Note: the PDK is modified. The flow below ran on IHP SG13G2 with a modified .lib file, in which the cells' delays, pin capacitances and power were randomly rescaled. The results are therefore not those of the original IHP SG13G2. The other PDK files (.lef, .gds, wire RC) are unchanged.

===== src/rtl/prog_loader_if.sv =====
// Byte-stream input, instruction RAM write port and CPU release status for prog_loader.
// master = byte source / RAM / CPU side, slave = the loader.
interface prog_loader_if #(
    parameter int unsigned MEM_DEPTH = 256
) ();
    localparam int unsigned AW = $clog2(MEM_DEPTH);

    logic          in_valid;
    logic [7:0]    in_data;
    logic          in_ready;
    logic          mem_we;
    logic [AW-1:0] mem_addr;
    logic [31:0]   mem_wdata;
    logic          cpu_reset;
    logic          done;
    logic          error;

    modport master (
        output in_valid, in_data,
        input  in_ready, mem_we, mem_addr, mem_wdata, cpu_reset, done, error
    );

    modport slave (
        input  in_valid, in_data,
        output in_ready, mem_we, mem_addr, mem_wdata, cpu_reset, done, error
    );
endinterface


===== src/rtl/prog_loader.sv =====
// Loads a checksummed, length-prefixed byte image into instruction RAM word by word
// from address 0 and holds the CPU in reset until the image is verified.
module prog_loader #(
    parameter int unsigned MEM_DEPTH = 256
) (
    input logic         clk,
    input logic         reset,
    prog_loader_if.slave bus
);
    localparam int unsigned AW = $clog2(MEM_DEPTH);
    localparam int unsigned CW = 17;

    typedef enum logic [2:0] {
        HDR_HI,
        HDR_LO,
        DATA,
        CSUM,
        DONE,
        ERR
    } state_t;

    state_t        state_q, state_d;
    logic [7:0]    nhi_q, nhi_d;
    logic [CW-1:0] nwords_q, nwords_d;
    logic [CW-1:0] wcnt_q, wcnt_d;
    logic [AW-1:0] addr_q, addr_d;
    logic [1:0]    bidx_q, bidx_d;
    logic [23:0]   asm_q, asm_d;
    logic [7:0]    sum_q, sum_d;
    logic          mem_we_q, mem_we_d;
    logic [AW-1:0] mem_addr_q, mem_addr_d;
    logic [31:0]   mem_wdata_q, mem_wdata_d;
    logic          in_ready_q, in_ready_d;
    logic          cpu_reset_q, cpu_reset_d;
    logic          done_q, done_d;
    logic          error_q, error_d;

    logic          accept;
    logic [15:0]   hdr_n;

    assign accept = bus.in_valid && in_ready_q;
    assign hdr_n  = {nhi_q, bus.in_data};

    // State and datapath registers
    always_ff @(posedge clk) begin
        if (reset) begin
            state_q     <= HDR_HI;
            nhi_q       <= '0;
            nwords_q    <= '0;
            wcnt_q      <= '0;
            addr_q      <= '0;
            bidx_q      <= '0;
            asm_q       <= '0;
            sum_q       <= '0;
            mem_we_q    <= 1'b0;
            mem_addr_q  <= '0;
            mem_wdata_q <= '0;
            in_ready_q  <= 1'b1;
            cpu_reset_q <= 1'b1;
            done_q      <= 1'b0;
            error_q     <= 1'b0;
        end else begin
            state_q     <= state_d;
            nhi_q       <= nhi_d;
            nwords_q    <= nwords_d;
            wcnt_q      <= wcnt_d;
            addr_q      <= addr_d;
            bidx_q      <= bidx_d;
            asm_q       <= asm_d;
            sum_q       <= sum_d;
            mem_we_q    <= mem_we_d;
            mem_addr_q  <= mem_addr_d;
            mem_wdata_q <= mem_wdata_d;
            in_ready_q  <= in_ready_d;
            cpu_reset_q <= cpu_reset_d;
            done_q      <= done_d;
            error_q     <= error_d;
        end
    end

    // Next-state, datapath and output logic
    always_comb begin
        state_d     = state_q;
        nhi_d       = nhi_q;
        nwords_d    = nwords_q;
        wcnt_d      = wcnt_q;
        addr_d      = addr_q;
        bidx_d      = bidx_q;
        asm_d       = asm_q;
        sum_d       = sum_q;
        mem_we_d    = 1'b0;
        mem_addr_d  = mem_addr_q;
        mem_wdata_d = mem_wdata_q;

        case (state_q)
            HDR_HI: begin
                if (accept) begin
                    nhi_d   = bus.in_data;
                    state_d = HDR_LO;
                end
            end
            HDR_LO: begin
                if (accept) begin
                    nwords_d = CW'(hdr_n);
                    wcnt_d   = '0;
                    addr_d   = '0;
                    bidx_d   = '0;
                    sum_d    = '0;
                    if (hdr_n == 16'd0) begin
                        state_d = CSUM;
                    end else if (32'(hdr_n) > MEM_DEPTH) begin
                        state_d = ERR;
                    end else begin
                        state_d = DATA;
                    end
                end
            end
            DATA: begin
                if (accept) begin
                    sum_d  = sum_q + bus.in_data;
                    bidx_d = bidx_q + 2'd1;
                    asm_d  = {asm_q[15:0], bus.in_data};
                    // Fourth byte completes the word; the first three live in asm_q
                    if (bidx_q == 2'd3) begin
                        mem_we_d    = 1'b1;
                        mem_addr_d  = addr_q;
                        mem_wdata_d = {asm_q, bus.in_data};
                        addr_d      = addr_q + AW'(1);
                        wcnt_d      = wcnt_q + CW'(1);
                        if ((wcnt_q + CW'(1)) == nwords_q) begin
                            state_d = CSUM;
                        end
                    end
                end
            end
            CSUM: begin
                if (accept) begin
                    state_d = (bus.in_data == sum_q) ? DONE : ERR;
                end
            end
            DONE, ERR: begin
                state_d = state_q;
            end
            default: begin
                state_d = ERR;
            end
        endcase

        in_ready_d  = (state_d != DONE) && (state_d != ERR);
        cpu_reset_d = (state_d != DONE);
        done_d      = (state_d == DONE);
        error_d     = (state_d == ERR);
    end

    assign bus.in_ready  = in_ready_q;
    assign bus.mem_we    = mem_we_q;
    assign bus.mem_addr  = mem_addr_q;
    assign bus.mem_wdata = mem_wdata_q;
    assign bus.cpu_reset = cpu_reset_q;
    assign bus.done      = done_q;
    assign bus.error     = error_q;
endmodule


===== src/flat_wrapper.sv =====
// flat-port wrapper written by rule: the top's interface ports become plain ports
module prog_loader_flat 
#(
    parameter int unsigned MEM_DEPTH = 256
)
  (clk, reset, bus_in_valid, bus_in_data, bus_in_ready, bus_mem_we, bus_mem_addr, bus_mem_wdata, bus_cpu_reset, bus_done, bus_error);
  prog_loader_if #(.MEM_DEPTH(MEM_DEPTH)) bus_i ();
  input logic clk;
  input logic reset;
  input wire logic [$bits(bus_i.in_valid)-1:0] bus_in_valid;
  input wire logic [$bits(bus_i.in_data)-1:0] bus_in_data;
  output wire logic [$bits(bus_i.in_ready)-1:0] bus_in_ready;
  output wire logic [$bits(bus_i.mem_we)-1:0] bus_mem_we;
  output wire logic [$bits(bus_i.mem_addr)-1:0] bus_mem_addr;
  output wire logic [$bits(bus_i.mem_wdata)-1:0] bus_mem_wdata;
  output wire logic [$bits(bus_i.cpu_reset)-1:0] bus_cpu_reset;
  output wire logic [$bits(bus_i.done)-1:0] bus_done;
  output wire logic [$bits(bus_i.error)-1:0] bus_error;
  assign bus_i.in_valid = bus_in_valid;
  assign bus_i.in_data = bus_in_data;
  assign bus_in_ready = bus_i.in_ready;
  assign bus_mem_we = bus_i.mem_we;
  assign bus_mem_addr = bus_i.mem_addr;
  assign bus_mem_wdata = bus_i.mem_wdata;
  assign bus_cpu_reset = bus_i.cpu_reset;
  assign bus_done = bus_i.done;
  assign bus_error = bus_i.error;
  prog_loader #(.MEM_DEPTH(MEM_DEPTH)) u_core (.clk(clk), .reset(reset), .bus(bus_i));
endmodule

===== config.mk =====
export PLATFORM = ihp-sg13g2
export DESIGN_NAME = prog_loader_flat
export DESIGN_NICKNAME = d
export VERILOG_FILES = /design/src/rtl/prog_loader_if.sv /design/src/rtl/prog_loader.sv /design/src/flat_wrapper.sv
export SDC_FILE = /design/constraint.sdc
export NUM_CORES = 1
export LEC_CHECK = 0
export BUFFER_PORTS_ARGS = -buffer_cell sg13g2_buf_2
export CORE_ASPECT_RATIO = 0.75
export CORE_MARGIN = 20
export CORE_UTILIZATION = 39
export DETAILED_ROUTE_END_ITERATION = 12
export LIB_FILES = /design/modified/sg13g2_stdcell_typ_1p20V_25C.lib
export PLACE_DENSITY = 0.59
export RECOVER_POWER = 100
export SLEW_MARGIN = 20
export SYNTH_ARGS = -nofsm -noshare
export SYNTH_HDL_FRONTEND = slang
export SYNTH_SLANG_ARGS = --single-unit

===== constraint.sdc =====
create_clock -name clk -period 1.5 [get_ports clk]
set_clock_uncertainty 0.05 [all_clocks]
set_input_delay 0.3 -clock clk [delete_from_list [all_inputs] [get_ports clk]]
set_output_delay 0.3 -clock clk [all_outputs]
set_load 0.01 [all_outputs]

===== ihp-sg13g2_excerpts/config.mk =====
# Some lines of ihp-sg13g2/config.mk
# A value set with ?= is a default, which the design's own settings replace.
export DONT_USE_CELLS += \
sg13g2_lgcp_1 \
sg13g2_sighold \
sg13g2_slgcp_1 \
sg13g2_dfrbp_2
export MIN_ROUTING_LAYER    ?= Metal2
export MAX_ROUTING_LAYER    ?= Metal5

===== ihp-sg13g2_excerpts/tech.lef =====
# Some lines of ihp-sg13g2/lef/sg13g2_tech.lef
LAYER Metal2
  TYPE ROUTING ;
  DIRECTION VERTICAL ;
  PITCH 0.48 ;
  WIDTH 0.20 ;
END Metal2
LAYER Metal3
  TYPE ROUTING ;
  DIRECTION HORIZONTAL ;
  PITCH 0.42 ;
  WIDTH 0.20 ;
END Metal3
LAYER Metal4
  TYPE ROUTING ;
  DIRECTION VERTICAL ;
  PITCH 0.48 ;
  WIDTH 0.20 ;
END Metal4
LAYER Metal5
  TYPE ROUTING ;
  DIRECTION HORIZONTAL ;
  PITCH 0.42 ;
  WIDTH 0.20 ;
END Metal5
# Some lines of ihp-sg13g2/lef/sg13g2_stdcell.lef
SITE CoreSite
  CLASS CORE ;
  SIZE 0.48 BY 3.78 ;
END CoreSite

===== ihp-sg13g2_excerpts/setRC.tcl =====
# Some lines of ihp-sg13g2/setRC.tcl
# Resistance in kohm and capacitance in pF, per um of wire. Final timing uses extracted values instead.
set_layer_rc -layer Metal2 -resistance 2.53519E-03 -capacitance 1.69121E-04
set_layer_rc -layer Metal3 -resistance 1.54329E-03 -capacitance 1.82832E-04
set_layer_rc -layer Metal4 -resistance 6.31424E-04 -capacitance 1.66454E-04
set_layer_rc -layer Metal5 -resistance 6.84051E-04 -capacitance 8.57431E-05
set_wire_rc -signal -resistance 2.07259E-03 -capacitance 1.73072E-04
set_wire_rc -clock -resistance 2.48603E-03 -capacitance 1.44812E-04

===== ihp-sg13g2_excerpts/modified/cells.lib =====
/* modified .lib (not the original values) */
/* An excerpt, not the whole library; the values are the modified ones that the flow read. Cells:
   for some kinds of gate, the type with the most total area after synthesis (run 1). It also covers
   part of the worst setup path after layout (run 1). Delay tables are given for some arcs of that
   path, cut to the rows and columns near its slews and loads. Where several tables fit an arc's
   edges, the slowest sets its delay; tables that set no delay on this path are left out. The other
   tables are samples, cut to their first index points. Other cells, attributes and tables are
   omitted. */
/* /design/modified/sg13g2_stdcell_typ_1p20V_25C.lib (modified) */
library (sg13g2_stdcell_typ_1p20V_25C) {
  delay_model : table_lookup;
  capacitive_load_unit (1,pf);
  leakage_power_unit : "1pW";
  time_unit : "1ns";
  voltage_unit : "1V";
  input_threshold_pct_fall : 50;
  input_threshold_pct_rise : 50;
  nom_voltage : 1.2;
  output_threshold_pct_fall : 50;
  output_threshold_pct_rise : 50;
  slew_lower_threshold_pct_fall : 20;
  slew_lower_threshold_pct_rise : 20;
  slew_upper_threshold_pct_fall : 80;
  slew_upper_threshold_pct_rise : 80;
  power_lut_template (POWER_7x7ds1) {
    variable_1 : input_transition_time;
    variable_2 : total_output_net_capacitance;
  }
  lu_table_template (TIMING_DELAY_7x7ds1) {
    variable_1 : input_net_transition;
    variable_2 : total_output_net_capacitance;
  }
  power_lut_template (passive_POWER_7x1ds1) {
    variable_1 : input_transition_time;
  }
  cell (sg13g2_a21o_1) {
    area : 12.7008;
    pin (X) {
      direction : "output";
      function : "((A1*A2)+B1)";
      max_capacitance : 0.3;
      timing () {
        related_pin : "A2";
        timing_sense : positive_unate;
        timing_type : combinational;
        when : "!B1";
        cell_rise (TIMING_DELAY_7x7ds1) {
          index_1 ("0.0966, 0.174");
          index_2 ("0.001, 0.0234");
          values ( \
            "0.0648511, 0.103907", \
            "0.0781941, 0.117852" \
          );
        }
      }
    }
    pin (A1) {
      direction : "input";
      capacitance : 0.00323392;
      rise_capacitance : 0.00322488;
      fall_capacitance : 0.00324298;
    }
    pin (A2) {
      direction : "input";
      capacitance : 0.00334073;
      rise_capacitance : 0.00339315;
      fall_capacitance : 0.0032883;
    }
    pin (B1) {
      direction : "input";
      capacitance : 0.00313164;
      rise_capacitance : 0.00320819;
      fall_capacitance : 0.0030551;
    }
  }
  cell (sg13g2_a21oi_1) {
    area : 9.072;
    cell_leakage_power : 192.321;
    pin (Y) {
      direction : "output";
      function : "!((A1*A2)+B1)";
      max_capacitance : 0.3;
      internal_power () {
        related_pin : "B1";
        rise_power (POWER_7x7ds1) {
          index_1 ("0.0186, 0.0966, 0.174");
          index_2 ("0.001, 0.0234, 0.039");
          values ( \
            "0.00251345, 0.00301494, 0.00296867", \
            "0.00244683, 0.00273601, 0.00278984", \
            "0.00261942, 0.00265021, 0.0027169" \
          );
        }
      }
    }
    pin (A1) {
      direction : "input";
      capacitance : 0.00358656;
      rise_capacitance : 0.00355324;
      fall_capacitance : 0.00361988;
    }
    pin (A2) {
      direction : "input";
      capacitance : 0.00362889;
      rise_capacitance : 0.00368403;
      fall_capacitance : 0.00357376;
    }
    pin (B1) {
      direction : "input";
      capacitance : 0.00342517;
      rise_capacitance : 0.00350907;
      fall_capacitance : 0.00334127;
    }
  }
  cell (sg13g2_and2_1) {
    area : 9.072;
    cell_leakage_power : 232.561;
    pin (X) {
      direction : "output";
      function : "(A*B)";
      max_capacitance : 0.3;
    }
    pin (A) {
      direction : "input";
      capacitance : 0.00223745;
      rise_capacitance : 0.00223905;
      fall_capacitance : 0.00223585;
    }
    pin (B) {
      direction : "input";
      capacitance : 0.00223179;
      rise_capacitance : 0.00227876;
      fall_capacitance : 0.00218481;
    }
  }
  cell (sg13g2_and4_1) {
    area : 14.5152;
    pin (X) {
      direction : "output";
      function : "(A*B*C*D)";
      max_capacitance : 0.3;
      timing () {
        related_pin : "D";
        timing_sense : positive_unate;
        timing_type : combinational;
        cell_rise (TIMING_DELAY_7x7ds1) {
          index_1 ("0.0186, 0.0966");
          index_2 ("0.001, 0.0234, 0.039");
          values ( \
            "0.099165, 0.157986, 0.19031", \
            "0.119009, 0.178102, 0.210336" \
          );
        }
      }
    }
    pin (A) {
      direction : "input";
      capacitance : 0.0020854;
      rise_capacitance : 0.00207363;
      fall_capacitance : 0.00209716;
    }
    pin (B) {
      direction : "input";
      capacitance : 0.0021963;
      rise_capacitance : 0.00222663;
      fall_capacitance : 0.00216595;
    }
    pin (C) {
      direction : "input";
      capacitance : 0.00219225;
      rise_capacitance : 0.00223077;
      fall_capacitance : 0.00215372;
    }
    pin (D) {
      direction : "input";
      capacitance : 0.00219925;
      rise_capacitance : 0.00224609;
      fall_capacitance : 0.00215241;
    }
  }
  cell (sg13g2_buf_1) {
    area : 7.2576;
    cell_leakage_power : 169.888;
    pin (X) {
      direction : "output";
      function : "A";
      max_capacitance : 0.3;
      timing () {
        related_pin : "A";
        timing_sense : positive_unate;
        timing_type : combinational;
        cell_rise (TIMING_DELAY_7x7ds1) {
          index_1 ("0.0186, 0.0966, 0.174");
          index_2 ("0.001, 0.0234, 0.039");
          values ( \
            "0.0382697, 0.0887925, 0.122346", \
            "0.0638902, 0.114906, 0.148514", \
            "0.0799168, 0.1315, 0.165044" \
          );
        }
      }
    }
    pin (A) {
      direction : "input";
      capacitance : 0.00217285;
      rise_capacitance : 0.00220102;
      fall_capacitance : 0.00214469;
    }
  }
  cell (sg13g2_dfrbpq_1) {
    area : 48.9888;
    cell_leakage_power : 500.306;
    pin (Q) {
      direction : "output";
      function : "IQ";
      max_capacitance : 0.3;
      timing () {
        related_pin : "CLK";
        timing_sense : non_unate;
        timing_type : rising_edge;
        cell_rise (TIMING_DELAY_7x7ds1) {
          index_1 ("0.0186, 0.0966");
          index_2 ("0.0234, 0.039, 0.0648");
          values ( \
            "0.157305, 0.188059, 0.239087", \
            "0.184388, 0.215225, 0.265999" \
          );
        }
      }
    }
    pin (CLK) {
      direction : "input";
      capacitance : 0.00301895;
      rise_capacitance : 0.00323659;
      fall_capacitance : 0.00276504;
      internal_power () {
        rise_power (passive_POWER_7x1ds1) {
          index_1 ("0.0186, 0.0966, 0.174");
          values ( \
            "0.0110468, 0.0106605, 0.0106869" \
          );
        }
      }
    }
    pin (D) {
      direction : "input";
      capacitance : 0.00154739;
      rise_capacitance : 0.00153639;
      fall_capacitance : 0.00155839;
    }
    pin (RESET_B) {
      direction : "input";
      capacitance : 0.00554446;
      rise_capacitance : 0.00555528;
      fall_capacitance : 0.00553543;
    }
    ff (IQ,IQN) {
      clear : "RESET_B'";
      clocked_on : "CLK";
      next_state : "D";
    }
  }
  cell (sg13g2_inv_1) {
    area : 5.4432;
    cell_leakage_power : 112.776;
    pin (Y) {
      direction : "output";
      function : "!(A)";
      max_capacitance : 0.3;
      timing () {
        related_pin : "A";
        timing_sense : negative_unate;
        timing_type : combinational;
        cell_rise (TIMING_DELAY_7x7ds1) {
          index_1 ("0.0186, 0.0966");
          index_2 ("0.001, 0.0234");
          values ( \
            "0.0131614, 0.054334", \
            "0.0254934, 0.0815226" \
          );
        }
      }
    }
    pin (A) {
      direction : "input";
      capacitance : 0.00278143;
      rise_capacitance : 0.00283162;
      fall_capacitance : 0.00273124;
    }
  }
  cell (sg13g2_mux2_1) {
    area : 18.144;
    cell_leakage_power : 490.215;
    pin (X) {
      direction : "output";
      function : "(!S*A0)+(S*A1)";
      max_capacitance : 0.3;
      timing () {
        related_pin : "A0";
        timing_sense : positive_unate;
        timing_type : combinational;
        cell_rise (TIMING_DELAY_7x7ds1) {
          index_1 ("0.0186, 0.0966");
          index_2 ("0.001, 0.0234");
          values ( \
            "0.055989, 0.106037", \
            "0.081157, 0.13144" \
          );
        }
      }
    }
    pin (A0) {
      direction : "input";
      capacitance : 0.00250249;
      rise_capacitance : 0.00254071;
      fall_capacitance : 0.00246427;
    }
    pin (A1) {
      direction : "input";
      capacitance : 0.00259615;
      rise_capacitance : 0.00263421;
      fall_capacitance : 0.00255809;
    }
    pin (S) {
      direction : "input";
      capacitance : 0.00454528;
      rise_capacitance : 0.00458693;
      fall_capacitance : 0.00450363;
    }
  }
  cell (sg13g2_nand2_1) {
    area : 7.2576;
    cell_leakage_power : 136.493;
    pin (Y) {
      direction : "output";
      function : "!(A*B)";
      max_capacitance : 0.3;
      timing () {
        related_pin : "A";
        timing_sense : negative_unate;
        timing_type : combinational;
        cell_rise (TIMING_DELAY_7x7ds1) {
          index_1 ("0.0186, 0.0966");
          index_2 ("0.001, 0.0234, 0.039");
          values ( \
            "0.0143123, 0.054722, 0.0819605", \
            "0.0275345, 0.0815932, 0.109803" \
          );
        }
      }
      internal_power () {
        related_pin : "B";
        rise_power (POWER_7x7ds1) {
          index_1 ("0.0186, 0.0966, 0.174");
          index_2 ("0.001, 0.0234, 0.039");
          values ( \
            "0.00174552, 0.00187754, 0.00185545", \
            "0.00160901, 0.00175573, 0.00176038", \
            "0.00171311, 0.00170054, 0.00173375" \
          );
        }
      }
    }
    pin (A) {
      direction : "input";
      capacitance : 0.00372285;
      rise_capacitance : 0.00377666;
      fall_capacitance : 0.00366904;
    }
    pin (B) {
      direction : "input";
      capacitance : 0.00384177;
      rise_capacitance : 0.00399388;
      fall_capacitance : 0.00368966;
    }
  }
  cell (sg13g2_nor2_1) {
    area : 7.2576;
    cell_leakage_power : 83.7527;
    pin (Y) {
      direction : "output";
      function : "!(A+B)";
      max_capacitance : 0.3;
    }
    pin (A) {
      direction : "input";
      capacitance : 0.00413532;
      rise_capacitance : 0.00409656;
      fall_capacitance : 0.00417408;
    }
    pin (B) {
      direction : "input";
      capacitance : 0.00396992;
      rise_capacitance : 0.00407017;
      fall_capacitance : 0.00386966;
    }
  }
  cell (sg13g2_nor4_2) {
    area : 21.7728;
    pin (Y) {
      direction : "output";
      function : "!(A+B+C+D)";
      max_capacitance : 0.6;
      timing () {
        related_pin : "B";
        timing_sense : negative_unate;
        timing_type : combinational;
        cell_rise (TIMING_DELAY_7x7ds1) {
          index_1 ("0.0186, 0.0966");
          index_2 ("0.001, 0.0468, 0.078");
          values ( \
            "0.100018, 0.358336, 0.53178", \
            "0.123866, 0.383434, 0.557224" \
          );
        }
      }
    }
    pin (A) {
      direction : "input";
      capacitance : 0.00783208;
      rise_capacitance : 0.0077416;
      fall_capacitance : 0.00792254;
    }
    pin (B) {
      direction : "input";
      capacitance : 0.00777534;
      rise_capacitance : 0.00775174;
      fall_capacitance : 0.00779892;
    }
    pin (C) {
      direction : "input";
      capacitance : 0.007714;
      rise_capacitance : 0.0077522;
      fall_capacitance : 0.0076758;
    }
    pin (D) {
      direction : "input";
      capacitance : 0.0075262;
      rise_capacitance : 0.0077774;
      fall_capacitance : 0.00727499;
    }
  }
  cell (sg13g2_o21ai_1) {
    area : 9.072;
    cell_leakage_power : 120.308;
    pin (Y) {
      direction : "output";
      function : "!((A1+A2)*B1)";
      max_capacitance : 0.3;
      timing () {
        related_pin : "A1";
        timing_sense : negative_unate;
        timing_type : combinational;
        cell_rise (TIMING_DELAY_7x7ds1) {
          index_1 ("0.0186, 0.0966");
          index_2 ("0.001, 0.0234");
          values ( \
            "0.0634994, 0.212446", \
            "0.0905809, 0.24323" \
          );
        }
      }
    }
    pin (A1) {
      direction : "input";
      capacitance : 0.0030344;
      rise_capacitance : 0.00311776;
      fall_capacitance : 0.00295103;
    }
    pin (A2) {
      direction : "input";
      capacitance : 0.00300654;
      rise_capacitance : 0.00317479;
      fall_capacitance : 0.00283829;
    }
    pin (B1) {
      direction : "input";
      capacitance : 0.00288867;
      rise_capacitance : 0.00296966;
      fall_capacitance : 0.00280768;
    }
  }
  cell (sg13g2_or2_1) {
    area : 9.072;
    cell_leakage_power : 147.066;
    pin (X) {
      direction : "output";
      function : "(A+B)";
      max_capacitance : 0.3;
      timing () {
        related_pin : "A";
        timing_sense : positive_unate;
        timing_type : combinational;
        cell_rise (TIMING_DELAY_7x7ds1) {
          index_1 ("0.0186, 0.0966");
          index_2 ("0.001, 0.0234");
          values ( \
            "0.0349474, 0.0758514", \
            "0.0579888, 0.0992174" \
          );
        }
      }
    }
    pin (A) {
      direction : "input";
      capacitance : 0.00222187;
      rise_capacitance : 0.00221337;
      fall_capacitance : 0.00223037;
    }
    pin (B) {
      direction : "input";
      capacitance : 0.00206741;
      rise_capacitance : 0.00211406;
      fall_capacitance : 0.00202074;
    }
  }
  cell (sg13g2_tiehi) {
    area : 7.2576;
    cell_leakage_power : 63.292;
    pin (L_HI) {
      direction : "output";
      function : "1";
    }
  }
  cell (sg13g2_xor2_1) {
    area : 14.5152;
    cell_leakage_power : 328.974;
    pin (X) {
      direction : "output";
      function : "(A^B)";
      max_capacitance : 0.3;
      timing () {
        related_pin : "B";
        timing_sense : positive_unate;
        timing_type : combinational;
        when : "!A";
        cell_rise (TIMING_DELAY_7x7ds1) {
          index_1 ("0.0966, 0.174");
          index_2 ("0.001, 0.0234, 0.039");
          values ( \
            "0.0976819, 0.217889, 0.300342", \
            "0.117271, 0.237548, 0.319991" \
          );
        }
      }
    }
    pin (A) {
      direction : "input";
      capacitance : 0.00649216;
      rise_capacitance : 0.00656942;
      fall_capacitance : 0.00641487;
    }
    pin (B) {
      direction : "input";
      capacitance : 0.00580324;
      rise_capacitance : 0.00589495;
      fall_capacitance : 0.00571153;
    }
  }
}

(results with the modified .lib)
# Cells and area after synthesis (run 1), for the excerpt's cell types
[synth_cells_by_type]
columns = ["cell", "count", "total_area_um2"]
rows = [
  ["dfrbpq_1", 131, 6417.5],
  ["nand2_1", 190, 1378.9],
  ["a21oi_1", 111, 1007.0],
  ["buf_1", 50, 362.9],
  ["o21ai_1", 37, 335.7],
  ["xor2_1", 21, 304.8],
  ["nor2_1", 41, 297.6],
  ["mux2_1", 13, 235.9],
  ["and2_1", 15, 136.1],
  ["and4_1", 6, 87.1],
  ["inv_1", 15, 81.6],
  ["a21o_1", 6, 76.2],
  ["or2_1", 7, 63.5],
  ["nor4_2", 1, 21.8],
  ["tiehi", 1, 7.3],
  ["other types (20)", 148, 1727.1],
  ["all cells", 793, 12540.9],
]

# Worst setup path after layout (run 1), arc by arc
# Loads are pin plus wire capacitance. Wire resistance can move a delay away from a plain table lookup.
[layout_launch]
kind = "register -> register"
launch_clk_at_ns = 0.2659
[layout_path_arcs]
columns = ["cell", "pins", "edges", "wire_delay_in_ns", "in_slew_ns", "load_cap_pF", "arc_delay_ns", "t_out_ns"]
rows = [
  ["dfrbpq_1", "CLK->Q", "rise->rise", 0.0000, 0.0213, 0.0274, 0.1659, 0.4318],
  ["and4_1", "D->X", "rise->rise", 0.0001, 0.0830, 0.0212, 0.1687, 0.6006],
  ["and4_1", "D->X", "rise->rise", 0.0003, 0.0775, 0.0370, 0.2009, 0.8018],
  ["and2_1", "A->X", "rise->rise", 0.0004, 0.1177, 0.0337, 0.1441, 0.9462],
  ["xor2_1", "B->X", "rise->rise", 0.0003, 0.1026, 0.0048, 0.1197, 1.0662],
  ["a221oi_1", "B1->Y", "rise->fall", 0.0000, 0.0679, 0.0089, 0.0559, 1.1220],
  ["nor4_2", "B->Y", "fall->rise", 0.0001, 0.0527, 0.0095, 0.1584, 1.2806],
  ["a21o_1", "A2->X", "rise->rise", 0.0002, 0.1315, 0.0034, 0.0751, 1.3558],
]
[layout_path_end]
arrival_time_ns = 1.3558
t_required_ns = 1.6347
setup_slack_ns = 0.2788

(results with the modified .lib)
==> summary.txt, run 1 <==
Outcome
  – Status: finished, violations left
  – Failing checks: max-fanout violations

Clocking
  – Worst-Skew Late Latency: between 0.2 and 0.3 ns
  – CTS H-Tree Depth: 5
  – Maximum clock insertion buffer count: 3
  – Postcts setup bufs: 0
  – Register clock-pin slew on the reported worst setup and hold paths: roughly 0.020 ns
  – TritonCTS clock tree: done
  – Clock tree sinks: ~130
  – Resized Gates After CTS: 0
  – Post-CTS Hold Buffers: 0
  – Clock tree root buffer cell: buf_8
  – TritonCTS Buffers: 49

Timing
  – Max-slew violation count: 0
  – Setup total negative slack: 0 ns
  – Final Hold Viols: 0
  – Worst Max-Slew Pin Slew: 0.390 ns
  – RSZ-0062 raised after global routing: false
  – Period utilization: 81.4%
  – Max-fanout violation count: 1
  – FMAX: 0.819 GHz
  – Slew margin rel.: a little over four fifths
  – Final min period: ~1.2 ns
  – # setup viols final: 0

Placement
  – Half-perimeter wire length after placement: approximately 18 mm
  – Port Buffer Count: 55
  – RD Place Congestion: between 0.4 and 0.5

Worst setup path
  – CP arrival: 1.36 ns
  – R2r setup slk: 0.28 ns
  – Worst Path Required: 1.63 ns
  – Setup crit end kind: register
  – CP Class: reg2reg
  – CP Max Fanout: 7
  – Critical path destination: u_core.state_q[0]$_SDFF_PP0_
  – RR Endpoint: u_core.state_q[0]$_SDFF_PP0_
  – R2R depth: 7
  – CP startpoint: u_core.wcnt_q[3]$_SDFFE_PP0P_
  – CP Launch Type: register
  – R2R Path Start: u_core.wcnt_q[3]$_SDFFE_PP0P_

Floorplanning
  – I/O Pins: between 50 and 60
  – Initial Utilization: between 40% and 50%
  – Die H: 195 microns
  – # Taps: 0
  – Row Count: 40
  – Die area: ~0.048 sq mm
  – Core area: around 0.031 sq mm
  – Die X: around 250 microns

Layout
  – Nets: between 1k and 1.5k
  – Area growth syn-to-layout: 20.9%
  – Final core utilization: between 40% and 50%
  – Ant diodes: 0
  – Layout cell share with drive strength beyond 1: under 10%

Logic synthesis
  – Main combinational cell family by area after synthesis: simple AND/OR/NAND/NOR gates
  – Synth area leaders: dfrbpq_1, nand2_1, a21oi_1
  – Prevailing post-synth register cell: dfrbpq_1
  – Synth unique cells: 35
  – Mapped Area: between 0.01 and 0.015 sq mm
  – Synthesis-stage register bit count: between 100 and 150
  – XOR/XNOR Fraction of Synth Area: between 3 and 4%
  – Simple-gate portion of the synthesized area: a little under a quarter
  – Mean Syn Cell Area: roughly 16 sq um
  – Post-Synthesis Cells: between 700 and 800
  – Compound-Gate Fraction of Synth Area: between 10% and 20%
  – Post-synthesis mux area share: about 1.9%
  – Yosys warning count: 1
  – Register area share after synthesis: 51.2%
  – Area fraction of the dominant cell type after synthesis: about half
  – Largest area contributor in the netlist: dfrbpq_1

Power
  – Part of the power in combinational logic: 3.9%
  – P per Cell Area: approximately 780 mW/mm^2
  – Clk pwr share: approximately 55%
  – Pleak: between 1 and 1.5 uW
  – Sw frac: 13.6%
  – Switching power: 1620 uW
  – Reg power frac: between 40% and 50%
  – Peak VDD IR: approximately 0.011 V
  – Internal power: 10200 uW
  – Power after layout: approximately 12000 uW

Routing
  – Number of routed nets with antenna violations: 0
  – Routed wire length: between 20 and 25 mm
  – Routed wire per std cell: around 23 microns
  – Metal2 wire length: ~11 mm
  – Via/cell ratio: ~5.5
  – Initial DRC count: roughly 190
  – DR WL Metal3: between 10 and 15 mm
  – Total number of vias: 5628
  – Residual DRC count: 0
  – Metal4 routed WL: ~240 microns
  – DRT Pass-1 Iters: 4

Hold path
  – Hold_sp: bus_in_data[3]
  – Hold Crit Class: in2reg

Global routing
  – Largest net degree at the start of global routing: 17
  – GR Util All Layers: under 10%
  – GRT overflow: 0
  – Initial antenna violation count: 0
  – Vias in the first global route: 5804
  – First-pass GRT wire length: approximately 37 mm

Flow run
  – Max capacitance violation total: 0
## layout make-up
cell class / instances / area, sq um
clock buffer: 49 / 1500
multi-input combinational: 566 / 5240
tie: 131 / 951
inverter: 15 / 81.6
clock inverter: 3 / 16.3
timing repair buffer: 129 / 956
sequential: 131 / 6420
fill: 1898 / 16100
## routing by layer
metal / share of wire, % / GRT usage [%] / vias up
Metal1: - / - / 3112
Metal5: 0.0086 / 0 / -
Metal3: 52 / 12.5 / 54
Metal2: 47 / 13.4 / 2460
Metal4: 1.0 / 0 / 2
## cell families after synthesis
kind of cell | count (synthesis)
DFF | 131
buffers and inverters | 95
xor gates and xnor gates | 31
and+or+nand+nor | 355
AOI/OAI and AO/OA | 167
muxes | 13
other | 1
## worst min path at each step
stage | to | slack (ns) | cells after the start
after CTS | u_core.bus.mem_wdata[2]$_SDFFE_PP0P_ | 0.11 | 3
after detailed placement | u_core.bus.mem_wdata[14]$_SDFFE_PP0P_ | 0.14 | 2
after floorplan | u_core.bus.mem_wdata[24]$_SDFFE_PP0P_ | 0.13 | 2
after global placement | u_core.bus.mem_addr[7]$_SDFFE_PP0P_ | 0.14 | 2
final | u_core.asm_q[3]$_SDFFE_PP0P_ | 0.14 | 3
after global routing | u_core.bus.mem_wdata[2]$_SDFFE_PP0P_ | 0.12 | 3
## registers in the layout, summed over array words and instances (netlist names), 2 cells and up
name	cells
u_core.wcnt_q	17
u_core.state_q	3
u_core.bus.mem_addr	8
u_core.asm_q	24
u_core.bidx_q	2
u_core.sum_q	8
u_core.nwords_q	16
u_core.bus.mem_wdata	32
u_core.nhi_q	8
u_core.addr_q	8
## power groups by stage
stage / Sequential [uW] / Combinational [uW] / Clock [uW]
detailed placement: 4900 / 461 / 0
CTS: 4870 / 465 / 6580
floorplan: 4880 / 363 / 0
global route: 4880 / 512 / 6760
global placement: 4900 / 462 / 0
finish: 4870 / 465 / 6520
## cells in the mapped netlist, types with 3 or more instances
cell and number:
nor2_1 41, or4_1 4, buf_4 3, nor4_1 12
a21oi_1 111, nand2b_1 10, dfrbpq_1 131, and3_1 4
nand4_1 14, nand3_1 16, mux2_1 13, inv_1 15
buf_1 50, xnor2_1 10, xor2_1 21, a22oi_1 6
nor2b_1 5, a221oi_1 7, a21o_1 6, and4_1 6
buf_8 6, o21ai_1 37, nor3_1 17, buf_2 20
and2_1 15, nand2_1 190, or2_1 7, nor3_2 4
nand3b_1 6
## layout by cell type, fill, tap and decap left out, drive strengths merged, types with 13 or more instances in the layout
| cell | netlist | final |
|---|---|---|
| inv | 15 | 18 |
| buf | 80 | 178 |
| nand3 | 16 | 16 |
| xor2 | 21 | 21 |
| a21oi | 111 | 111 |
| dfrbpq | 131 | 131 |
| o21ai | 37 | 37 |
| nor2 | 42 | 42 |
| mux2 | 13 | 13 |
| nand2 | 190 | 190 |
| nor4 | 13 | 13 |
| nand4 | 14 | 14 |
| and2 | 16 | 16 |
| nor3 | 21 | 21 |
| tiehi | 1 | 131 |
## worst max-delay path, cell delays in order, from the launching register on
cell and delay (ns):
dfrbpq_1 0.17, and4_1 0.17, and4_1 0.20, and2_1 0.14, xor2_1 0.12, a221oi_1 0.06, nor4_2 0.16, a21o_1 0.08
## per-stage QoR
step | instance area [sq um] | setup slack (ns) | hold WS [ns] | std cells
3_3_place_gp | 13800 | 0.255 | 0.138 | 972
6_report | 15200 | 0.279 | 0.138 | 1024
3_5_place_dp | 13800 | 0.251 | 0.141 | 972
2_1_floorplan | 13500 | 0.381 | 0.133 | 923
5_1_grt | 15200 | 0.182 | 0.115 | 1024
4_1_cts | 15300 | 0.307 | 0.112 | 1024
Power figures use the tool's default switching activity.
==> run 2: changes to the inputs <==
==> constraint.sdc (replaced) <==
create_clock -name clk -period 1.2 [get_ports clk]
set_clock_uncertainty 0.05 [all_clocks]
set_input_delay 0.24 -clock clk [delete_from_list [all_inputs] [get_ports clk]]
set_output_delay 0.24 -clock clk [all_outputs]
set_load 0.01 [all_outputs]
(results with the modified .lib)
==> run 2 against run 1 <==
Compared with the run above:
- the flow still finishes with violations (max-fanout violations)
- via count increased by 1.5%
- cell count increased by 2.1%
- worst hold slack worse by 0.053 ns
- register-to-register slack got worse by 0.19 ns
- maximum frequency is 10% higher
- die area did not move
- critical path depth is 1 higher
- utilization grew 0.68 points
- largest cell class unchanged
- count of clock-buffer cells in the layout is the same
- combinational power is 31% higher
- wire length rose by 3.6%
==> summary.txt, run 2 (same netlist as run 1, synthesis figures left out) <==
Routing
  – Via/cell ratio: 5.46 (-0.58%)
  – DRT Pass-1 Iters: 4 (unchanged)
  – DR WL Metal3: 12.3 mm (+1.5%)
  – Initial DRC count: 259 (+34%)
  – Metal4 routed WL: 221 microns (-6.4%)
  – Routed wire per std cell: 23.1 microns (+1.5%)
  – Number of routed nets with antenna violations: 0 (unchanged)
  – Metal2 wire length: 11.4 mm (+5.0%)
  – Total number of vias: 5710 (+1.5%)
  – Residual DRC count: 0 (unchanged)
  – Routed wire length: 24.1 mm (+3.6%)

Timing
  – FMAX: 0.901 GHz (+10%)
  – Setup total negative slack: 0 ns (unchanged)
  – Period utilization: 92.5% (+11 points)
  – RSZ-0062 raised after global routing: false
  – Final min period: 1.11 ns (-0.111 ns)
  – Slew margin rel.: 91.5% (+7.1 points)
  – Max-fanout violation count: 1 (unchanged)
  – Final Hold Viols: 0 (unchanged)
  – # setup viols final: 0 (unchanged)
  – Worst Max-Slew Pin Slew: 0.212 ns (-0.177 ns)
  – Worst hold slack: 0.0847 ns (-0.0533 ns)
  – Max-slew violation count: 0 (unchanged)

Floorplanning
  – Die X: 247 microns (unchanged)
  – I/O Pins: 56 (unchanged)
  – Die area: 0.0483 sq mm (unchanged)
  – Die H: 195 microns (unchanged)
  – Initial Utilization: 40.1% (unchanged)
  – # Taps: 0 (unchanged)
  – Core area: 0.0313 sq mm (unchanged)
  – Row Count: 40 (unchanged)

Clocking
  – TritonCTS Buffers: 49 (unchanged)
  – Maximum clock insertion buffer count: 3 (unchanged)
  – CTS H-Tree Depth: 5 (unchanged)
  – Resized Gates After CTS: 0 (unchanged)
  – Clock tree root buffer cell: buf_8
  – Register clock-pin slew on the reported worst setup and hold paths: 0.02 ns (about the same)
  – TritonCTS clock tree: done
  – Post-CTS Hold Buffers: 0 (unchanged)
  – Postcts setup bufs: 0 (unchanged)
  – Clock tree sinks: 131 (unchanged)
  – Worst-Skew Late Latency: 0.27 ns (about the same)

Worst setup path
  – Cell breakdown of the critical path: buf_1 > xor2_1 > xnor2_1 > o21ai_1 > nand2_1 > nor4_1 > and4_1 > a21o_1
  – Critical path destination: u_core.state_q[0]$_SDFF_PP0_
  – CP Class: reg2reg
  – Setup crit end kind: register
  – R2R depth: 8 (+1)
  – Crit-path max cell delay: 0.16 ns (-0.04 ns)
  – RR Endpoint: u_core.state_q[0]$_SDFF_PP0_
  – CP arrival: 1.25 ns (-0.11 ns)
  – CP startpoint: u_core.wcnt_q[2]$_SDFFE_PP0P_
  – CP max-delay cell: and4_1
  – R2r setup slk: 0.09 ns (-0.19 ns)
  – Worst Path Required: 1.34 ns (-0.29 ns)
  – CP Launch Type: register
  – R2R Path Start: u_core.wcnt_q[2]$_SDFFE_PP0P_
  – CP Max Fanout: 5 (-2)

Layout
  – Area growth syn-to-layout: 22.6%
  – Multi-input gate area: 0.00525 sq mm (+0.17%)
  – Ant diodes: 0 (unchanged)
  – Leading cell type in the layout, fill and taps excluded: nand2_1
  – Commonest non-fill, non-tap cells in the layout: nand2_1, buf_1, dfrbpq_1, tiehi, a21oi_1
  – Layout cell share with drive strength beyond 1: 6.89% (+0.74 points)
  – FILL cells: 1892 (-0.32%)
  – Max reg flops: 32 (unchanged)
  – Nets: 1055 (+2.0%)
  – Register area: 0.00642 sq mm (unchanged)

Outcome
  – Failing checks: max-fanout violations
  – Status: finished, violations left

Global routing
  – GRT overflow: 0 (unchanged)
  – GR Util All Layers: 6.70% (+0.24 points)
  – Initial antenna violation count: 0 (unchanged)
  – Vias in the first global route: 6097 (+5.0%)
  – Largest net degree at the start of global routing: 17 (unchanged)
  – First-pass GRT wire length: 38.0 mm (+3.6%)

Power
  – Pleak: 1.21 uW (-0.49%)
  – P per Cell Area: 967 mW/mm^2 (+24%)
  – Peak VDD IR: 0.0181 V (+60%)

Hold path
  – Hold Crit Depth: 3 (unchanged)
  – Hold Crit Class: in2reg
  – Hold_sp: bus_in_data[5]

Placement
  – Half-perimeter wire length after placement: 18.6 mm (+3.6%)
  – RD Place Congestion: 0.499 (+0.20%)
  – Port Buffer Count: 55 (unchanged)

Flow run
  – Max capacitance violation total: 0 (unchanged)
run 2: cell types whose count changed in the layout (fill, tap and decap cells not counted), sizes merged:
cell  before  now
buf      178  199
run 2: power breakdown:
| part | switching [uW] | internal [uW] | total [uW] |
|---|---|---|---|
| Sequential | 60.9 | 6030 | 6090 |
| Clock | 1630 | 6540 | 8170 |
| Combinational | 362 | 245 | 608 |
| Total | 2050 | 12800 | 14900 |
run 2: worst min-delay path by stage:
| stage | to |
|---|---|
| CTS | u_core.bus.mem_wdata[0]$_SDFFE_PP0P_ |
| detailed placement | u_core.bus.mem_wdata[31]$_SDFFE_PP0P_ |
| floorplan | u_core.bus.mem_wdata[24]$_SDFFE_PP0P_ |
| finish | u_core.nwords_q[5]$_SDFFE_PP0P_ |
| global route | u_core.bus.mem_wdata[0]$_SDFFE_PP0P_ |
| global placement | u_core.bus.mem_wdata[31]$_SDFFE_PP0P_ |
run 2: layout make-up:
class | instances | share of cell area, %
clock inverter | 3 | 0.106
tie | 131 | 6.18
sequential | 131 | 41.7
timing repair buffer | 150 | 7.55
clock buffer | 49 | 9.78
multi-input combinational | 566 | 34.1
inverter | 15 | 0.531
run 2: through the flow:
stage	worst slack (ns)	power, uW	cell area [sq um]	std cells	util [%]
3_5_place_dp	0.0361	6740	14000	993	44.7
4_1_cts	0.0917	15000	15500	1045	49.6
3_3_place_gp	0.0320	6740	14000	993	44.7
6_report	0.0901	14900	15400	1045	49.2
2_1_floorplan	0.0811	6550	13500	923	-
5_1_grt	0.0207	15200	15400	1045	49.2
run 2: per-layer routing:
layer   part of all wire, %  vias up  GRT usage [%]
Metal1                    -     3137              -
Metal3                   51       54           12.6
Metal4                 0.92        8              0
Metal5                 0.54        -         0.0997
Metal2                   47     2511           14.3
run 2: critical path, delay by kind of cell, from the launching register on:
kind | cells | cell delay, ns
DFF | 1 | 0.15
AOI/OAI and AO/OA | 2 | 0.16
and+or+nand+nor | 3 | 0.34
buffers and inverters | 1 | 0.12
xor gates and xnor gates | 2 | 0.20
==> run 3: changes to the inputs <==
--- a/config.mk
+++ b/config.mk
@@ -5,13 +5,14 @@
 export SDC_FILE = /design/constraint.sdc
 export NUM_CORES = 1
 export LEC_CHECK = 0
+export ABC_AREA = 1
 export BUFFER_PORTS_ARGS = -buffer_cell sg13g2_buf_2
-export CORE_ASPECT_RATIO = 0.75
+export CORE_ASPECT_RATIO = 2
 export CORE_MARGIN = 20
 export CORE_UTILIZATION = 39
 export DETAILED_ROUTE_END_ITERATION = 12
 export LIB_FILES = /design/modified/sg13g2_stdcell_typ_1p20V_25C.lib
-export PLACE_DENSITY = 0.59
+export PLACE_DENSITY = 0.6
 export RECOVER_POWER = 100
 export SLEW_MARGIN = 20
 export SYNTH_ARGS = -nofsm -noshare
(results with the modified .lib)
==> run 3 against run 2 <==
Compared with the run above:
- the run ends with max-fanout violations, negative setup slack unresolved
- critical path depth is 10 higher
- synthesized cell count shrank 9.0%
- via count shrank 1.8%
- first-iteration DRC count up 4.2%
- count of clock-buffer cells in the layout did not move
- utilization increased by 4.0 points
- combinational power increased by 18%
- total power rose by 1.5%
- global-route usage grew 0.33 points
- sequential power up 2%
- final area shrank 2.9%
==> summary.txt, run 3 <==
Global routing
  – First-pass GRT wire length: 35.5 mm (-6.6%)
  – GR Util All Layers: 7.03% (+0.33 points)
  – Largest net degree at the start of global routing: 17 (unchanged)
  – Vias in the first global route: 5484 (-10%)
  – GRT overflow: 0 (unchanged)
  – Initial antenna violation count: 0 (unchanged)

Clocking
  – Clock tree sinks: 131 (unchanged)
  – Register clock-pin slew on the reported worst setup and hold paths: 0.02 ns (about the same)
  – CTS H-Tree Depth: 5 (unchanged)
  – Clock tree root buffer cell: buf_8
  – Worst-Skew Late Latency: 0.27 ns (about the same)
  – TritonCTS Buffers: 49 (unchanged)
  – Maximum clock insertion buffer count: 3 (unchanged)
  – TritonCTS clock tree: done

Floorplanning
  – Core area: 0.0281 sq mm (-10%)
  – Row Count: 62 (+55%)
  – Initial Utilization: 40.2% (+0.075 points)
  – # Taps: 0 (unchanged)
  – Die area: 0.0450 sq mm (-6.7%)
  – Die X: 160 microns (-35%)
  – Die H: 281 microns (+44%)
  – I/O Pins: 56 (unchanged)

Power
  – Pleak: 1.01 uW (-16%)
  – Power after layout: 15100 uW (+1.5%)
  – P per Cell Area: 1010 mW/mm^2 (+4.5%)
  – Peak VDD IR: 0.0125 V (-31%)

Logic synthesis
  – Register area share after synthesis: 56.8% (+5.6 points)
  – Main combinational cell family by area after synthesis: compound AO/OA/AOI/OAI gates
  – Top-count cell post-synth: dfrbpq_1
  – Post-synthesis mux area share: 0% (-1.9 points)
  – Area fraction of the dominant cell type after synthesis: 56.8% (+5.6 points)
  – Largest area contributor in the netlist: dfrbpq_1
  – Commonest cells in the netlist: dfrbpq_1, a21oi_1, inv_1, o21ai_1, nand2_1
  – Prevailing post-synth register cell: dfrbpq_1
  – Compound-Gate Fraction of Synth Area: 17.6% (+5.0 points)
  – Synthesis-stage register bit count: 131 (unchanged)
  – Mean Syn Cell Area: 15.6 sq um (-1.1%)
  – Synth unique cells: 28 (-20%)
  – Yosys warning count: 1 (unchanged)
  – Mapped Area: 0.0113 sq mm (-9.9%)
  – XOR/XNOR Fraction of Synth Area: 1.03% (-2.6 points)
  – Simple-gate portion of the synthesized area: 16.4% (-7.4 points)
  – Synth area leaders: dfrbpq_1, a21oi_1, o21ai_1
  – Post-Synthesis Cells: 722 (-9.0%)

Timing
  – FMAX: 0.823 GHz (-8.7%)
  – # setup viols final: 4 (+4)
  – RSZ-0062 raised after global routing: true
  – Worst Max-Slew Pin Slew: 0.228 ns (+0.0160 ns)
  – Max-slew violation count: 0 (unchanged)
  – Final min period: 1.22 ns (+0.106 ns)
  – Slew margin rel.: 90.9% (-0.64 points)
  – Period utilization: 101% (+8.8 points)
  – Final Hold Viols: 0 (unchanged)
  – Setup total negative slack: -0.0349 ns (-0.0349 ns)
  – Max-fanout violation count: 1 (unchanged)
  – Final WS setup: -0.0155 ns (-0.106 ns)
  – Worst hold slack: 0.101 ns (+0.0158 ns)

Routing
  – Initial DRC count: 270 (+4.2%)
  – Routed wire per std cell: 21.5 microns (-6.7%)
  – Routed wire length: 22.7 mm (-5.8%)
  – DRT Pass-1 Iters: 4 (unchanged)
  – Via/cell ratio: 5.32 (-2.7%)
  – Residual DRC count: 0 (unchanged)
  – Number of routed nets with antenna violations: 0 (unchanged)
  – Total number of vias: 5609 (-1.8%)

Worst setup path
  – Most used cell, CP: inv_2
  – Worst Path Required: 1.34 ns (about the same)
  – Crit-path max cell delay: 0.14 ns (-0.02 ns)
  – Worst Path Buf+Inv: 8 (+7)
  – R2R Path Start: u_core.wcnt_q[2]$_SDFFE_PP0P_
  – R2r setup slk: -0.02 ns (-0.11 ns)
  – CP startpoint: u_core.wcnt_q[2]$_SDFFE_PP0P_
  – CP Max Fanout: 4 (-1)
  – CP max-delay cell: dfrbpq_2
  – CP arrival: 1.35 ns (+0.10 ns)
  – CP Class: reg2reg
  – Crit path max-delay family: simple AND/OR/NAND/NOR gates
  – CP Launch Type: register
  – RR Endpoint: u_core.bus.done$_SDFF_PP0_
  – Cell breakdown of the critical path: nand3_1 > inv_2 > nand4_1 > inv_2 > nand4_1 > inv_2 > nand4_1 > inv_2 > nand3_1 > inv_2 > nand3_1 > buf_4 > nand2b_1 > a21oi_2 > nand3_1 > buf_4 > nand3_1 > inv_2
  – R2R depth: 18 (+10)
  – Setup crit end kind: register

Layout
  – Layout cell share with drive strength beyond 1: 8.44% (+1.5 points)
  – Nets: 1065 (+0.95%)
  – Leading cell type in the layout, fill and taps excluded: buf_1
  – FILL cells: 1684 (-11%)
  – Filler-free cell count of the finished design: 1055 (+0.96%)
  – Commonest non-fill, non-tap cells in the layout: buf_1, tiehi, dfrbpq_1
  – Ant diodes: 0 (unchanged)
  – Max reg flops: 32 (unchanged)
  – Area growth syn-to-layout: 32.3%

Flow run
  – Max capacitance violation total: 0 (unchanged)

Hold path
  – Hold endpoint: u_core.nhi_q[5]$_SDFFE_PP0P_
  – Hold Crit Class: in2reg
  – Hold Crit Depth: 3 (unchanged)
  – Hold_sp: bus_in_data[5]

Placement
  – Place WS: -0.0391 ns (-0.0751 ns)
  – RD Place Congestion: 0.504 (+1.0%)
  – DP Cell Count: 989 (-0.40%)
  – Port Buffer Count: 55 (unchanged)
  – Half-perimeter wire length after placement: 17.7 mm (-4.9%)

Outcome
  – Status: finished, violations left
  – Failing checks: max-fanout violations, negative setup slack
## run 3: cell types whose count changed after synthesis, sizes merged, moves of 6 or more
cell and change:
or2 -6, o21ai +66, nor2 -34, inv +96, and4 -6, mux2 -13, xor2 -20, nand2 -89
nor3 -16, nand2b +19, and2 -15, nor4 -11, nand3 +37, buf -44
## run 3: worst reg2reg max path, stage delays in order (launching register included)
cell      delay, ns
dfrbpq_2       0.14
nand3_1        0.06
inv_2          0.03
nand4_1        0.09
inv_2          0.03
nand4_1        0.09
inv_2          0.03
nand4_1        0.10
inv_2          0.03
nand3_1        0.10
inv_2          0.03
nand3_1        0.05
buf_4          0.07
nand2b_1       0.04
a21oi_2        0.03
nand3_1        0.03
buf_4          0.07
nand3_1        0.06
inv_2          0.02
## run 3: cells by family after synthesis
group / Yosys count
AND/OR/NAND/NOR: 219
AO/OA/AOI/OAI: 216
flip-flops: 131
other: 1
XOR/XNOR: 8
buffers and inverters: 147
## run 3: how the worst max path moves through the flow
stage / slack (ns) / cells after the start / to
after detailed placement: -0.04 / 11 / u_core.bus.mem_wdata[31]$_SDFFE_PP0P_
after floorplan: -0.06 / 18 / u_core.bus.done$_SDFF_PP0_
after global placement: -0.01 / 11 / u_core.bus.mem_addr[4]$_SDFFE_PP0P_
after global routing: -0.12 / 18 / u_core.bus.done$_SDFF_PP0_
after CTS: -0.02 / 17 / u_core.bus.done$_SDFF_PP0_
final: -0.02 / 18 / u_core.bus.done$_SDFF_PP0_
## run 3: power breakdown
| group | switching [uW] | internal (uW) |
|---|---|---|
| Clock | 1620 | 6540 |
| Sequential | 71.4 | 6150 |
| Combinational | 427 | 291 |
## run 3: per-layer routing
metal | global-route usage [%] | share of wire (%) | wire length, microns
Metal2 | 20.3 | 59 | 13300
Metal3 | 9.14 | 37 | 8340
Metal4 | 0.153 | 4.6 | 1040
Metal5 | 0 | 0 | 0
## run 3: through the flow
| stage | area (sq um) | util (%) |
|---|---|---|
| final | 14900 | 53.1 |
| after global routing | 14900 | 53.1 |
| after CTS | 15000 | 53.3 |
| after detailed placement | 13400 | 47.7 |
| after global placement | 13400 | 47.7 |
| after floorplan | 12200 | - |
## run 3: cell type report
cell class              count  area [sq um]  area share, %
clock buffers              49          1500           10.1
clock inverters             3          16.3          0.109
inverters                 111           615           4.12
multi-input cells         443          3960           26.5
flip-flops and latches    131          6420           43.0
tie cells                 131           951           6.36
repair buffers            187          1470           9.85
## run 3: repair_timing
action / in CTS / in global routing
cloned: 0 / 0
hold buffers: 0 / 0
pin swaps: 1 / 2
gates resized for setup: 3 / 6
setup endpoints to repair: 4 / 16
setup buffers: 7 / 8
